**config.mk**
```make
export PLATFORM = ihp-sg13g2
export DESIGN_NAME = contador_dec_carga
export DESIGN_NICKNAME = d
export VERILOG_FILES = /design/src/rtl/contador_dec_carga_pkg.sv /design/src/rtl/contador_dec_carga_generador_tic.sv /design/src/rtl/contador_dec_carga.sv
export SDC_FILE = /design/constraint.sdc
export NUM_CORES = 1
export LEC_CHECK = 0
export ABC_CLOCK_PERIOD_IN_PS = 2460
export BUFFER_PORTS_ARGS = -buffer_cell sg13g2_buf_2
export CORE_AREA = 20 20 91 94
export CTS_BUF_LIST = sg13g2_buf_4
export CTS_CLUSTER_DIAMETER = 60
export DETAILED_ROUTE_END_ITERATION = 16
export DIE_AREA = 0 0 111 114
export PLACE_DENSITY_LB_ADDON = 0.15
export REMOVE_ABC_BUFFERS = 1
export SLEW_MARGIN = 30
export SYNTH_ARGS = -nofsm -noshare
export SYNTH_HDL_FRONTEND = slang
export SYNTH_SLANG_ARGS = --single-unit
```
**constraint.sdc**
```tcl
create_clock -name i_Clk -period 2.46 [get_ports i_Clk]
set_input_delay 0.246 -clock i_Clk [delete_from_list [all_inputs] [get_ports i_Clk]]
set_output_delay 0.246 -clock i_Clk [all_outputs]
set_load 0.05 [all_outputs]
```
**src/rtl/contador_dec_carga_pkg.sv**
```systemverilog
// Shared definitions for the display controller slice.
// Holds the load/decrement counter FSM state encoding and the constants
// that bound its parameters.
package contador_dec_carga_pkg;

  // Counter FSM states
  typedef enum logic [1:0] {
    IDLE = 2'd0,
    RUN  = 2'd1,
    DONE = 2'd2
  } estado_t;

  // Default counter / load-value width
  localparam int unsigned N_DEF     = 8;
  // Prescaler limits (qualified decrement cycles per tick)
  localparam int unsigned PRESC_MIN = 1;
  localparam int unsigned PRESC_MAX = 255;
  // Prescaler counter width, wide enough for PRESC_MAX-1
  localparam int unsigned PRESC_W   = 8;

endpackage

```
**src/rtl/contador_dec_carga_generador_tic.sv**
```systemverilog
// generador_tic: prescaler that turns qualified enable cycles into ticks.
// Ports:
//   i_Clk  - clock, rising edge
//   i_Rst  - synchronous active-high reset, clears the count
//   i_Clr  - synchronous clear of the count
//   i_En   - qualified cycle; advances the count, holds it when low
//   o_Tic  - combinational, high when i_En=1 and the count equals PRESC-1
module generador_tic
  import contador_dec_carga_pkg::*;
#(
  parameter int PRESC = 1
) (
  input  logic i_Clk,
  input  logic i_Rst,
  input  logic i_Clr,
  input  logic i_En,
  output logic o_Tic
);

  localparam logic [PRESC_W-1:0] ULTIMO = PRESC_W'(PRESC - 1);

  logic [PRESC_W-1:0] cnt_q, cnt_d;

  always_comb begin
    cnt_d = cnt_q;
    if (i_Clr) begin
      cnt_d = '0;
    end else if (i_En) begin
      cnt_d = (cnt_q == ULTIMO) ? '0 : cnt_q + PRESC_W'(1);
    end
  end

  always_ff @(posedge i_Clk) begin
    if (i_Rst) begin
      cnt_q <= '0;
    end else begin
      cnt_q <= cnt_d;
    end
  end

  assign o_Tic = i_En && (cnt_q == ULTIMO);

endmodule

```
**src/rtl/contador_dec_carga.sv**
```systemverilog
// contador_dec_carga: loadable down-counter with prescaled decrement and
// optional auto-reload on reaching zero.
// Ports:
//   i_Clk     - clock, rising edge
//   i_Rst     - synchronous active-high reset
//   i_Load    - load i_Valor (takes priority over i_Dec)
//   i_Valor   - value captured on load (n bits)
//   i_Dec     - decrement request, level sampled every cycle
//   i_Auto    - reload the last loaded value instead of stopping at zero
//   o_Cta     - registered current count
//   o_Cero    - high when o_Cta == 0
//   o_Fin     - one-cycle registered pulse on the 1 -> 0 (or reload) step
//   o_Ocupado - high while counting (RUN)
module contador_dec_carga
  import contador_dec_carga_pkg::*;
#(
  parameter int n     = 8,
  parameter int PRESC = 1
) (
  input  logic         i_Clk,
  input  logic         i_Rst,
  input  logic         i_Load,
  input  logic [n-1:0] i_Valor,
  input  logic         i_Dec,
  input  logic         i_Auto,
  output logic [n-1:0] o_Cta,
  output logic         o_Cero,
  output logic         o_Fin,
  output logic         o_Ocupado
);

  localparam logic [n-1:0] UNO = n'(1);

  estado_t      estado_q, estado_d;
  logic [n-1:0] cta_q, cta_d;
  logic [n-1:0] recarga_q, recarga_d;
  logic         fin_q, fin_d;
  logic         en_presc;
  logic         tic;

  // A load cycle discards i_Dec, so it must not advance the prescaler.
  assign en_presc = (estado_q == RUN) && i_Dec && !i_Load;

  generador_tic #(
    .PRESC(PRESC)
  ) u_generador_tic (
    .i_Clk (i_Clk),
    .i_Rst (i_Rst),
    .i_Clr (i_Load),
    .i_En  (en_presc),
    .o_Tic (tic)
  );

  always_comb begin
    estado_d  = estado_q;
    cta_d     = cta_q;
    recarga_d = recarga_q;
    fin_d     = 1'b0;
    if (i_Load) begin
      cta_d     = i_Valor;
      recarga_d = i_Valor;
      estado_d  = (i_Valor != '0) ? RUN : DONE;
    end else if (tic) begin
      // tic is only possible in RUN
      if (cta_q > UNO) begin
        cta_d = cta_q - UNO;
      end else if (cta_q == UNO) begin
        fin_d = 1'b1;
        if (i_Auto) begin
          cta_d = recarga_q;
        end else begin
          cta_d    = '0;
          estado_d = DONE;
        end
      end
    end
  end

  always_ff @(posedge i_Clk) begin
    if (i_Rst) begin
      estado_q  <= IDLE;
      cta_q     <= '0;
      recarga_q <= '0;
      fin_q     <= 1'b0;
    end else begin
      estado_q  <= estado_d;
      cta_q     <= cta_d;
      recarga_q <= recarga_d;
      fin_q     <= fin_d;
    end
  end

  assign o_Cta     = cta_q;
  assign o_Cero    = (cta_q == '0);
  assign o_Fin     = fin_q;
  assign o_Ocupado = (estado_q == RUN);

endmodule

```
======== Word-level counts from Yosys, hierarchy flattened ========
Cells that the tools add are included.
storage, ports and cells
  register bits ........................... 27
  word-level logic and storage cells ...... 40
  input port bits ......................... 13
  output and inout port bits .............. 11
cells by class
  muxes and demuxes ....................... 13
  add/subtract/negate cells ............... 2
  equal/unequal tests ..................... 4
  reductions and logical operators ........ 14
  magnitude comparators ................... 1
  bitwise operators ....................... 1
operator list
  kind                                                           count
  two-way mux 8 bit                                              6
  zero test 8 bit                                                2
  two-way mux 2 bit                                              6
  adder 8 x 1 -> 8 bit, second input constant                    1
  == test 8 x 1 -> 1 bit, second input constant                  1
  greater-than comparator 8 x 1 -> 1 bit, second input constant  1
  nonzero test 8 bit                                             1
  subtractor 8 x 1 -> 8 bit, second input constant               1
  inequality test 2 bit, second input constant                   2
  AND reduction 4 bit                                            1
  nonzero test 2 bit                                             2
  OR reduction 4 bit                                             1
  logical AND 1 bit                                              3
  nonzero test 3 bit                                             1
  == test 2 x 1 -> 1 bit, second input constant                  1
  AND reduction 2 bit                                            1
  OR reduction 2 bit                                             1
  zero test 1 bit                                                1
  two-way mux 1 bit                                              1
  NOT 1 bit                                                      1

======== Longest topological paths before layout ========
Gate-level depths: netlist of run 1.
  depth after elaboration ................. 6
  depth in mapped cells ................... 6
  depth with buffers taken out ............ 5

======== By module ========
Synthesis of run 1 repeated with hierarchy kept, for this count alone.
second synthesis, totals
  cells, all modules ...................... 196
  area, all modules ....................... 2899.2 um2
by module, submodules not included
  module              cells each  seq. area each (um2)  area an instance (um2)  instances
  contador_dec_carga  151         930.8                 2146.2                  1
  generador_tic       45          391.9                 753.0                   1

======== Worst setup path before layout of run 1 ========
No wires, ideal clock.
  kind .................................... register -> output
  start ................................... reg cta_q[0] (netlist: o_Cta[0])
  end ..................................... out o_Cero
  data arrival time ....................... 1.200 ns
  stages on the path, launching flop included .. 6
  buffers on the path ..................... 1
  path slack .............................. 1.014 ns
  data required time ...................... 2.214 ns
  cells stage by stage .................... dfrbpq_1 -> buf_2 -> or3_1 -> nor4_2 -> nand2b_1 -> nor2_1
between the ends
  word-level cells in the longest chain between the ends .. 1
ends and longest elaborated chain
  element                 line                      text
  from (decl)             contador_dec_carga.sv:35  logic [n-1:0] cta_q, cta_d;
  from (signal assigned)  contador_dec_carga.sv:87  cta_q <= cta_d;
  zero test 8 bit         contador_dec_carga.sv:94  assign o_Cero = (cta_q == '0);
  to (decl)               contador_dec_carga.sv:27  output logic o_Cero,
Every way passes these cells.

======== Final worst setup path of run 1 ========
  start ................................... reg cta_q[1] (netlist: o_Cta[1])
  end ..................................... out o_Cero
Same word-level chain as after synthesis.

==> results of run 1 <==
[metal layers]
metal   vias up  wire [µm]  track usage, %
Metal5        -          0               0
Metal1      760          -               -
Metal4        0        228               0
Metal3       56       2180            8.77
Metal2      678       3000            17.5
[Yosys cell counts (all sizes together) (2+ instances only)]
library cell and count:
nand2 30, dfrbpq 27, a21oi 21, nor2 17, nor4 12, buf 8, o21ai 8, nor3 7
a22oi 6, and2 6, inv 6, xor2 6, nand3 5, or3 4, nand2b 3, nand4 3
or2 3, mux2 2, nor2b 2, or4 2, xnor2 2
[flip-flops by register name (all words and copies together), names as in the netlist]
name                   flops
o_Cta                      8
recarga_q                  8
u_generador_tic.cnt_q      8
estado_q                   2
o_Fin                      1
[worst register-to-register path, stage by stage (launching register included)]
cell	delay [ns]
sg13g2_dfrbpq_1	0.23
sg13g2_nor4_2	0.19
sg13g2_nand4_1	0.34
sg13g2_a21oi_2	0.25
sg13g2_and4_1	0.22
sg13g2_nor4_2	0.05
[through the flow]
step                setup slack, ns  instances  area, µm²  hold slack, ns
floorplan                      1.07        203       2990           0.271
global placement               1.15        236       3270           0.292
detailed placement             1.10        236       3270           0.298
CTS                            1.02        242       3350           0.184
global route                  0.924        242       3350           0.189
finish                         1.04        242       3350           0.187
[where the power goes]
group          switching, mW  total, mW  internal, mW
Sequential            0.0125      0.623         0.611
Clock                 0.0949      0.171        0.0765
Combinational         0.0797      0.123        0.0435
[cell families (layout without fill, tap and decap cells)]
| group | after synthesis | count (layout) | share of synthesized area [%] |
|---|---|---|---|
| flip-flops | 27 | 27 | 46.3 |
| XOR/XNOR | 8 | 8 | 4.06 |
| other | 1 | 27 | 0.254 |
| AND/OR/NAND/NOR | 97 | 97 | 32.7 |
| AO/OA/AOI/OAI | 36 | 36 | 12.1 |
| buffers and inverters | 14 | 45 | 3.30 |
| multiplexers | 2 | 2 | 1.27 |
[final timing paths]
path                                         startpoint                         to  depth (start not counted)
setup / recovery                  o_Cta[1]$_SDFFE_PP0P_                     o_Cero                          5
hold / removal                                    i_Rst  recarga_q[4]$_SDFFE_PP0P_                          2
setup reg to reg  u_generador_tic.cnt_q[4]$_SDFFE_PP0P_      o_Cta[0]$_SDFFE_PP0P_                          5
hold reg to reg               recarga_q[0]$_SDFFE_PP0P_  recarga_q[0]$_SDFFE_PP0P_                          2
[cell type report]
class                      count  share of cell area (%)
inverter                       6                   0.976
clock buffer                   5                    2.17
sequential                    27                    39.5
tie                           27                    5.86
clock inverter                 1                   0.163
timing repair buffer          33                    8.41
multi-input combinational    143                    42.9
==> results.md, run 1 <==
Yosys:
- In the synthesized netlist the dominant register cell turns out to be sg13g2_dfrbpq_1.
- The post-synthesis instance total is 185.
- For this run, the number of Yosys warnings is 1.
- Averaged over all synthesized cells, the footprint is 15.5 µm².
- The area of the mapped netlist is 0.00286 mm².
- After synthesis, the cell types taking the most area are sg13g2_dfrbpq_1 46%, sg13g2_nand2_1 7.6%, sg13g2_a21oi_1 6.3%, sg13g2_nor4_2 5.3%, sg13g2_nor2_1 4.3%.
- Synthesis inferred 27 register bits.
- The netlist uses 29 different library cells.
- The cell accounting for the most synthesized area is sg13g2_dfrbpq_1.
- The top-area cell type share of the netlist area is 46.3%.
- The post-synthesis sequential area ratio is 46.3%.

Setup path:
- The maximum single-stage delay on the critical path is 0.24 ns.
- The kind of critical path is reg2out.
- The maximum fanout count along the critical path is 7.
- The nature of the critical path startpoint is a register.
- Walking the worst path, the cells encountered are or3_1 -> nor4_2 -> nand2b_1 -> nor2_1 -> buf_2.
- Data arrives at the worst endpoint at 1.17 ns.
- Together, buffers and inverters on the worst path number 1.
- The data required time at the worst endpoint is 2.21 ns.
- The slowest stage of the critical path is the sg13g2_dfrbpq_1 cell.
- Among cell families on the critical path, the largest total delay comes from simple AND/OR/NAND/NOR gates.
- The worst setup path is captured at an output pin.
- The flop-to-flop setup slack is 1.07 ns.

STA:
- The setup violation total in the final timing report is 0.
- Measured against its own limit, the worst slew margin works out to 83.2%.
- Setup repair after global routing left no endpoint under its margin.
- After layout, the minimum clock period comes to 1.42 ns.
- The post-route setup TNS is 0 ns.
- The hold violation total from the final report is 0.
- The share of the cycle needed by the critical path after routing is 57.7%.
- Timing would allow up to 705 MHz.
- The max-slew violation count is 0.
- The measured slew at the worst slew-check pin is 0.420 ns.
- The worst clock skew is 0.00741 ns.
- The max-fanout violation count is 0.

Cells and area:
- From synthesis to final layout, the design area changed by 17.0%.
- The most common cell after layout, fill and taps aside is sg13g2_nand2_1.
- The sequential cell area is 0.00132 mm².
- The number of filler instances in the final layout is 250.
- The layout cell share with drive strength beyond 1 is 14.9%.
- The library cells used most frequently in the layout, excluding fill and tap cells, are 30 x sg13g2_nand2_1, 27 x sg13g2_dfrbpq_1, 27 x sg13g2_tiehi.
- The net count of the finished layout is 256.
- Cells fill 69.7% of the core in the end.
- The multi-input gate area in the final layout is 0.00144 mm².
- 0 antenna diodes ended up in the layout.

CTS:
- In this run, post-CTS hold repair placed 0 buffers.
- After clock tree synthesis, the clock-pin slew on the worst setup and hold paths is 0.05 ns.
- The post-CTS setup buffer count is 0.
- TritonCTS built the clock tree.
- The clock sink total is 27.
- The buffer depth of the longest clock path is 2.
- The post-cts resize count is 0.
- Clock tree synthesis inserted a total of 5 buffers.
- The number of levels in the clock H-tree is 2.
- The clock root buffer is sg13g2_buf_4.
- The later pin in the worst-skew pair is clocked with a latency of 0.20 ns.

Floorplanning:
- The floorplan has 18 rows.
- The initial core utilization is 59.6%.
- The tap cell count is 0.
- The region available for standard cell placement spans 0.00480 mm².
- The die is 111 µm wide.
- The I/O pin count is 24.
- The area of the die is 0.0127 mm².
- The height of the chip is 114 µm.

Routing:
- The DRC violation count after routing is 0.
- The final layout contains routed wiring with a total length of 5400 µm.
- After the first detailed-routing iteration, the DRC count stood at 151.
- The via density per instance is 6.17.
- In this run the remaining antenna-violating nets after routing total 0.
- Dividing the detail-routed wire length by the instance count gives 22.3 µm.
- The via count is 1494.
- The count of TritonRoute iterations in the first routing pass is 4.

Global routing:
- The initial antenna violation count is 0.
- Entering global routing, the biggest net connects 9 pins.
- The first-pass GRT wire length is 8800 µm.
- The global routing usage summed across all routing layers is 6.23%.
- After global routing the overflow that remains totals 0.
- The number of global-route vias before repair is 1485.

Place:
- The number of input and output port buffers inserted is 23.
- Detailed placement ended at an HPWL of 4270 µm.
- The congestion estimate from routability-driven global placement came to 0.509.

Power and ir drop:
- Power spread over the standard cell area amounts to 274 mW/mm².
- The static power due to leakage is 103 nW.
- The maximum vdd ir drop is 4.93 mV.
- The completed layout was analyzed and its total power is 918 µW.

Outcome:
- The flow ran to the end, and the final reports show no timing, DRC or antenna violations.

Flow run:
- The number of maximum-capacitance violations is 0.

Hold path:
- The class of the most critical hold timing path is in2reg.
No activity file was read; power rests on OpenSTA's default activity.
==> run 2: changes to the inputs <==
Settings changed: ABC_AREA set to 1, ABC_CLOCK_PERIOD_IN_PS 2460 to 1250, CORE_AREA 20 20 91 94 to 20 20 84 112, DIE_AREA 0 0 111 114 to 0 0 104 132.
Clock period 2.46 ns to 1.25 ns, I/O delays scaled along.
==> results.md, run 2 <==
Setup path:
- The number of cells on the worst reg-to-reg path came to 9 (was 5).
- The number of cells on the critical path is 9 (was 5).
- The critical-path cell with the highest stage delay is sg13g2_dfrbpq_2 (was sg13g2_dfrbpq_1).
- The kind of critical path is reg2reg (was reg2out).
- The launching element of the worst setup path is o_Cta[0]$_SDFFE_PP0P_ (was o_Cta[1]$_SDFFE_PP0P_).
- The maximum fanout count along the critical path was 6 (was 7).
- The sort of element at the end of the critical path is a register (was output pin).
- The data required time at the worst endpoint is 1.33 ns (was 2.21 ns).
- The maximum single-stage delay on the critical path is 0.22 ns (was 0.24 ns).
- The critical path data arrival time is 1.27 ns (was 1.17 ns).
- The beginning of the worst register-to-register path is o_Cta[0]$_SDFFE_PP0P_ (was u_generador_tic.cnt_q[4]$_SDFFE_PP0P_).
- Ordered cell list for the critical path: nor2_2 -> nand3_1 -> nor3_2 -> nor2_2 -> nor2_2 -> nand2_1 -> nand2_1 -> nor2_1 -> nor2_1 (was or3_1 -> nor4_2 -> nand2b_1 -> nor2_1 -> buf_2).
- The cell that appears most often on the critical path is sg13g2_nor2_2.
- The count of buffering cells on the critical path with inverters included is 0 (was 1).
- The cell family with the largest share of critical-path delay is simple AND/OR/NAND/NOR gates (unchanged).
- The nature of the critical path startpoint is a register (unchanged).

Cells and area:
- The final antenna diode count came to 0 (unchanged).
- The layout overhead on the synthesized area came to 22.4% (was 17.0%).
- The number of nets in the layout came to 305 (was 256).
- The most common cell after layout, fill and taps aside was sg13g2_nand2_1 (unchanged).
- The number of filler instances in the final layout came to 344 (was 250).
- The layout cell share with drive strength beyond 1 is 16.2% (was 14.9%).
- The filler-free cell count of the finished design is 291 (was 242).
- The final instance area is 0.00354 mm² (was 0.00335 mm²).
- Commonest non-fill, non-tap cells in the layout: 50 x sg13g2_nand2_1, 27 x sg13g2_nor2_1, 27 x sg13g2_tiehi (was 30 x sg13g2_nand2_1, 27 x sg13g2_dfrbpq_1, 27 x sg13g2_tiehi).
- The core occupancy in the finished layout is 63.8% (was 69.7%).

STA:
- The final critical path time including I/O delays and setup is 1.19 ns.
- The worst clock skew was 0.00379 ns (was 0.00741 ns).
- The hold violation total from the final report was 0 (unchanged).
- The remaining max-slew budget at the tightest pin is 91.0% (was 83.2%).
- Timing would allow up to 841 MHz.
- The max-slew violation count was 0 (unchanged).
- The post-route setup TNS is 0 ns (unchanged).
- After layout, the worst path uses 95.2% of the clock period.
- The final hold slack is 0.104 ns (was 0.187 ns).
- The measured slew at the worst slew-check pin came to 0.226 ns (was 0.420 ns).
- The setup violation total in the final timing report is 0 (unchanged).
- The max-fanout violation count is 0 (unchanged).

Power and ir drop:
- The power per cell area is 525 mW/mm² (was 274 mW/mm²).
- The static power due to leakage is 132 nW (was 103 nW).
- The maximum vdd ir drop is 4.12 mV (was 4.93 mV).

Flow run:
- The number of maximum-capacitance violations was 0 (unchanged).

Hold path:
- The cell depth of the worst min-delay path is 2 (unchanged).
- The start point of the worst min-delay path is i_Rst (unchanged).
- The class of the most critical hold timing path is in2reg (unchanged).

Floorplanning:
- The height of the chip was 132 µm (was 114 µm).
- The number of standard-cell rows in the floorplan is 23 (was 18).
- The I/O pin count is 24 (unchanged).
- The initial core utilization is 52.1% (was 59.6%).
- The area of the die is 0.0137 mm² (was 0.0127 mm²).
- The horizontal die dimension is 104 µm (was 111 µm).
- The tap cell count is 0 (unchanged).
- The placeable core area is 0.00555 mm² (was 0.00480 mm²).

Place:
- The total placed instance area came to 0.00333 mm² (was 0.00327 mm²).
- The number of input and output port buffers inserted was 23 (unchanged).
- The final estimated routing congestion in global placement is 0.488 (was 0.509).
- The placed wire-length estimate is 4570 µm (was 4270 µm).
- The count of placed standard cells including taps is 269 (was 236).

Yosys:
- The number of different library cells in the post-synthesis netlist is 26 (was 29).
- Synth cell count leaders: 50 x sg13g2_nand2_1, 28 x sg13g2_nor2_1, 27 x sg13g2_dfrbpq_1 (was 30 x sg13g2_nand2_1, 27 x sg13g2_dfrbpq_1, 20 x sg13g2_a21oi_1).
- Ranking of synthesized cells by area: sg13g2_dfrbpq_1 46%, sg13g2_nand2_1 13%, sg13g2_nor2_1 7.0%, sg13g2_a21oi_1 6.6%, sg13g2_nand3_1 4.1% (was sg13g2_dfrbpq_1 46%, sg13g2_nand2_1 7.6%, sg13g2_a21oi_1 6.3%, sg13g2_nor4_2 5.3%, sg13g2_nor2_1 4.3%).
- The post-synthesis sequential area ratio is 45.7% (was 46.3%).
- The mean cell area of the mapped netlist was 13.6 µm² (was 15.5 µm²).
- The cell accounting for the most synthesized area is sg13g2_dfrbpq_1 (unchanged).
- The top-area cell type share of the netlist area is 45.7% (was 46.3%).
- The prevailing post-synth register cell is sg13g2_dfrbpq_1 (unchanged).
- The post-synthesis instance total is 213 (was 185).
- The number of synthesis warnings is 1 (unchanged).
- The total of flip-flops plus latches after synthesis is 27 (unchanged).
- The cell with the most instances after synthesis is sg13g2_nand2_1 (unchanged).
- The area of the mapped netlist is 0.00289 mm² (was 0.00286 mm²).

Routing:
- The total length of routed wires is 5760 µm (was 5400 µm).
- The DRC violation count after routing came to 0 (unchanged).
- The via density per instance is 5.35 (was 6.17).
- The residual antenna-violating net count after detailed routing was 0 (unchanged).
- The count of TritonRoute iterations in the first routing pass is 4 (unchanged).
- The number of DRC markers after the initial detailed-route iteration is 86 (was 151).
- The via count was 1556 (was 1494).
- The post-detailed-route wirelength per cell is 19.8 µm (was 22.3 µm).

CTS:
- The count of hold buffers inserted by post-cts repair is 0 (unchanged).
- The insertion delay of the later-clocked pin in the worst-skew pair is 0.20 ns (about the same).
- The buffer depth of the longest clock path came to 2 (unchanged).
- The clock root buffer is sg13g2_buf_4 (unchanged).
- The post-CTS clock slew at the launch and capture registers of the worst setup and hold paths is 0.05 ns (about the same).
- The clock sink total is 27 (unchanged).
- The clock tree from TritonCTS is done (unchanged).
- The number of CTS-inserted buffers is 5 (unchanged).
- The number of levels in the clock H-tree is 2 (unchanged).

Global routing:
- The global-route congestion overflow total is 0 (unchanged).
- The initial antenna violation count came to 0 (unchanged).
- The number of global-route vias before repair came to 1443 (was 1485).
- The global routing usage summed across all routing layers came to 5.81% (was 6.23%).
- The maximum number of pins on one net before global-route repair is 9 (unchanged).
- The first-pass GRT wire length was 8730 µm (was 8800 µm).

Outcome:
- Status: finished, final reports clean (unchanged).
==> run 2: cell count changes in the layout (fill, tap and decap cells not counted), moves of 6 or more <==
cell	delta
sg13g2_inv_1	+9
sg13g2_nor4_2	-7
sg13g2_buf_1	+16
sg13g2_nor2_1	+10
sg13g2_nand2_1	+20
sg13g2_nand3_1	+8
sg13g2_nand2_2	+6
==> run 2: path summary, 6_finish.rpt <==
check / endpoint / slack [ns]
worst max-delay path: o_Cta[6]$_SDFFE_PP0P_ / 0.06
worst min-delay path: o_Cta[3]$_SDFFE_PP0P_ / 0.10
worst max register to register: o_Cta[6]$_SDFFE_PP0P_ / 0.06
worst min register to register: recarga_q[5]$_SDFFE_PP0P_ / 0.30
==> run 2: cell families after synthesis <==
kind of cell | Yosys count | synth area share [%]
other | 1 | 0.251
xor gates and xnor gates | 6 | 3.01
buffers and inverters | 21 | 4.96
AOI/OAI and AO/OA | 33 | 10.5
DFF | 27 | 45.7
and+or+nand+nor | 125 | 35.5
==> run 2: cell type report <==
cell class / instances / area (µm²) / area share [%]
clock buffers: 5 / 72.6 / 2.05
clock inverters: 1 / 5.44 / 0.154
inverters: 16 / 92.5 / 2.61
multi-input cells: 164 / 1430 / 40.4
flip-flops and latches: 27 / 1330 / 37.5
tie cells: 27 / 196 / 5.54
repair buffers: 51 / 415 / 11.7
==> run 2: metal layers <==
| layer | global-route usage, % | vias to the layer above | wire [µm] |
|---|---|---|---|
| Metal5 | 0 | - | 0 |
| Metal3 | 7.50 | 38 | 2060 |
| Metal1 | - | 846 | - |
| Metal4 | 0 | 0 | 205 |
| Metal2 | 17.0 | 672 | 3500 |
==> run 2: timing repair <==
item | in CTS | in global routing
gates resized for setup | 0 | 5
hold endpoints to repair | 0 | 0
setup buffers | 0 | 16
endpoints found under the setup margin | 0 | 9
==> run 2: where the power goes <==
part	switching [mW]	total, mW	internal, mW
Combinational	0.194	0.298	0.104
Sequential	0.0185	1.23	1.21
Clock	0.186	0.337	0.151
Total	0.398	1.86	1.46
==> run 2: per-stage QoR <==
step / power, mW / setup slack (ns)
CTS: 1.85 / 0.0482
floorplan: 1.42 / -0.245
global route: 1.93 / -0.0163
finish: 1.86 / 0.0606
detailed placement: 1.52 / 0.0646
global placement: 1.52 / 0.0759
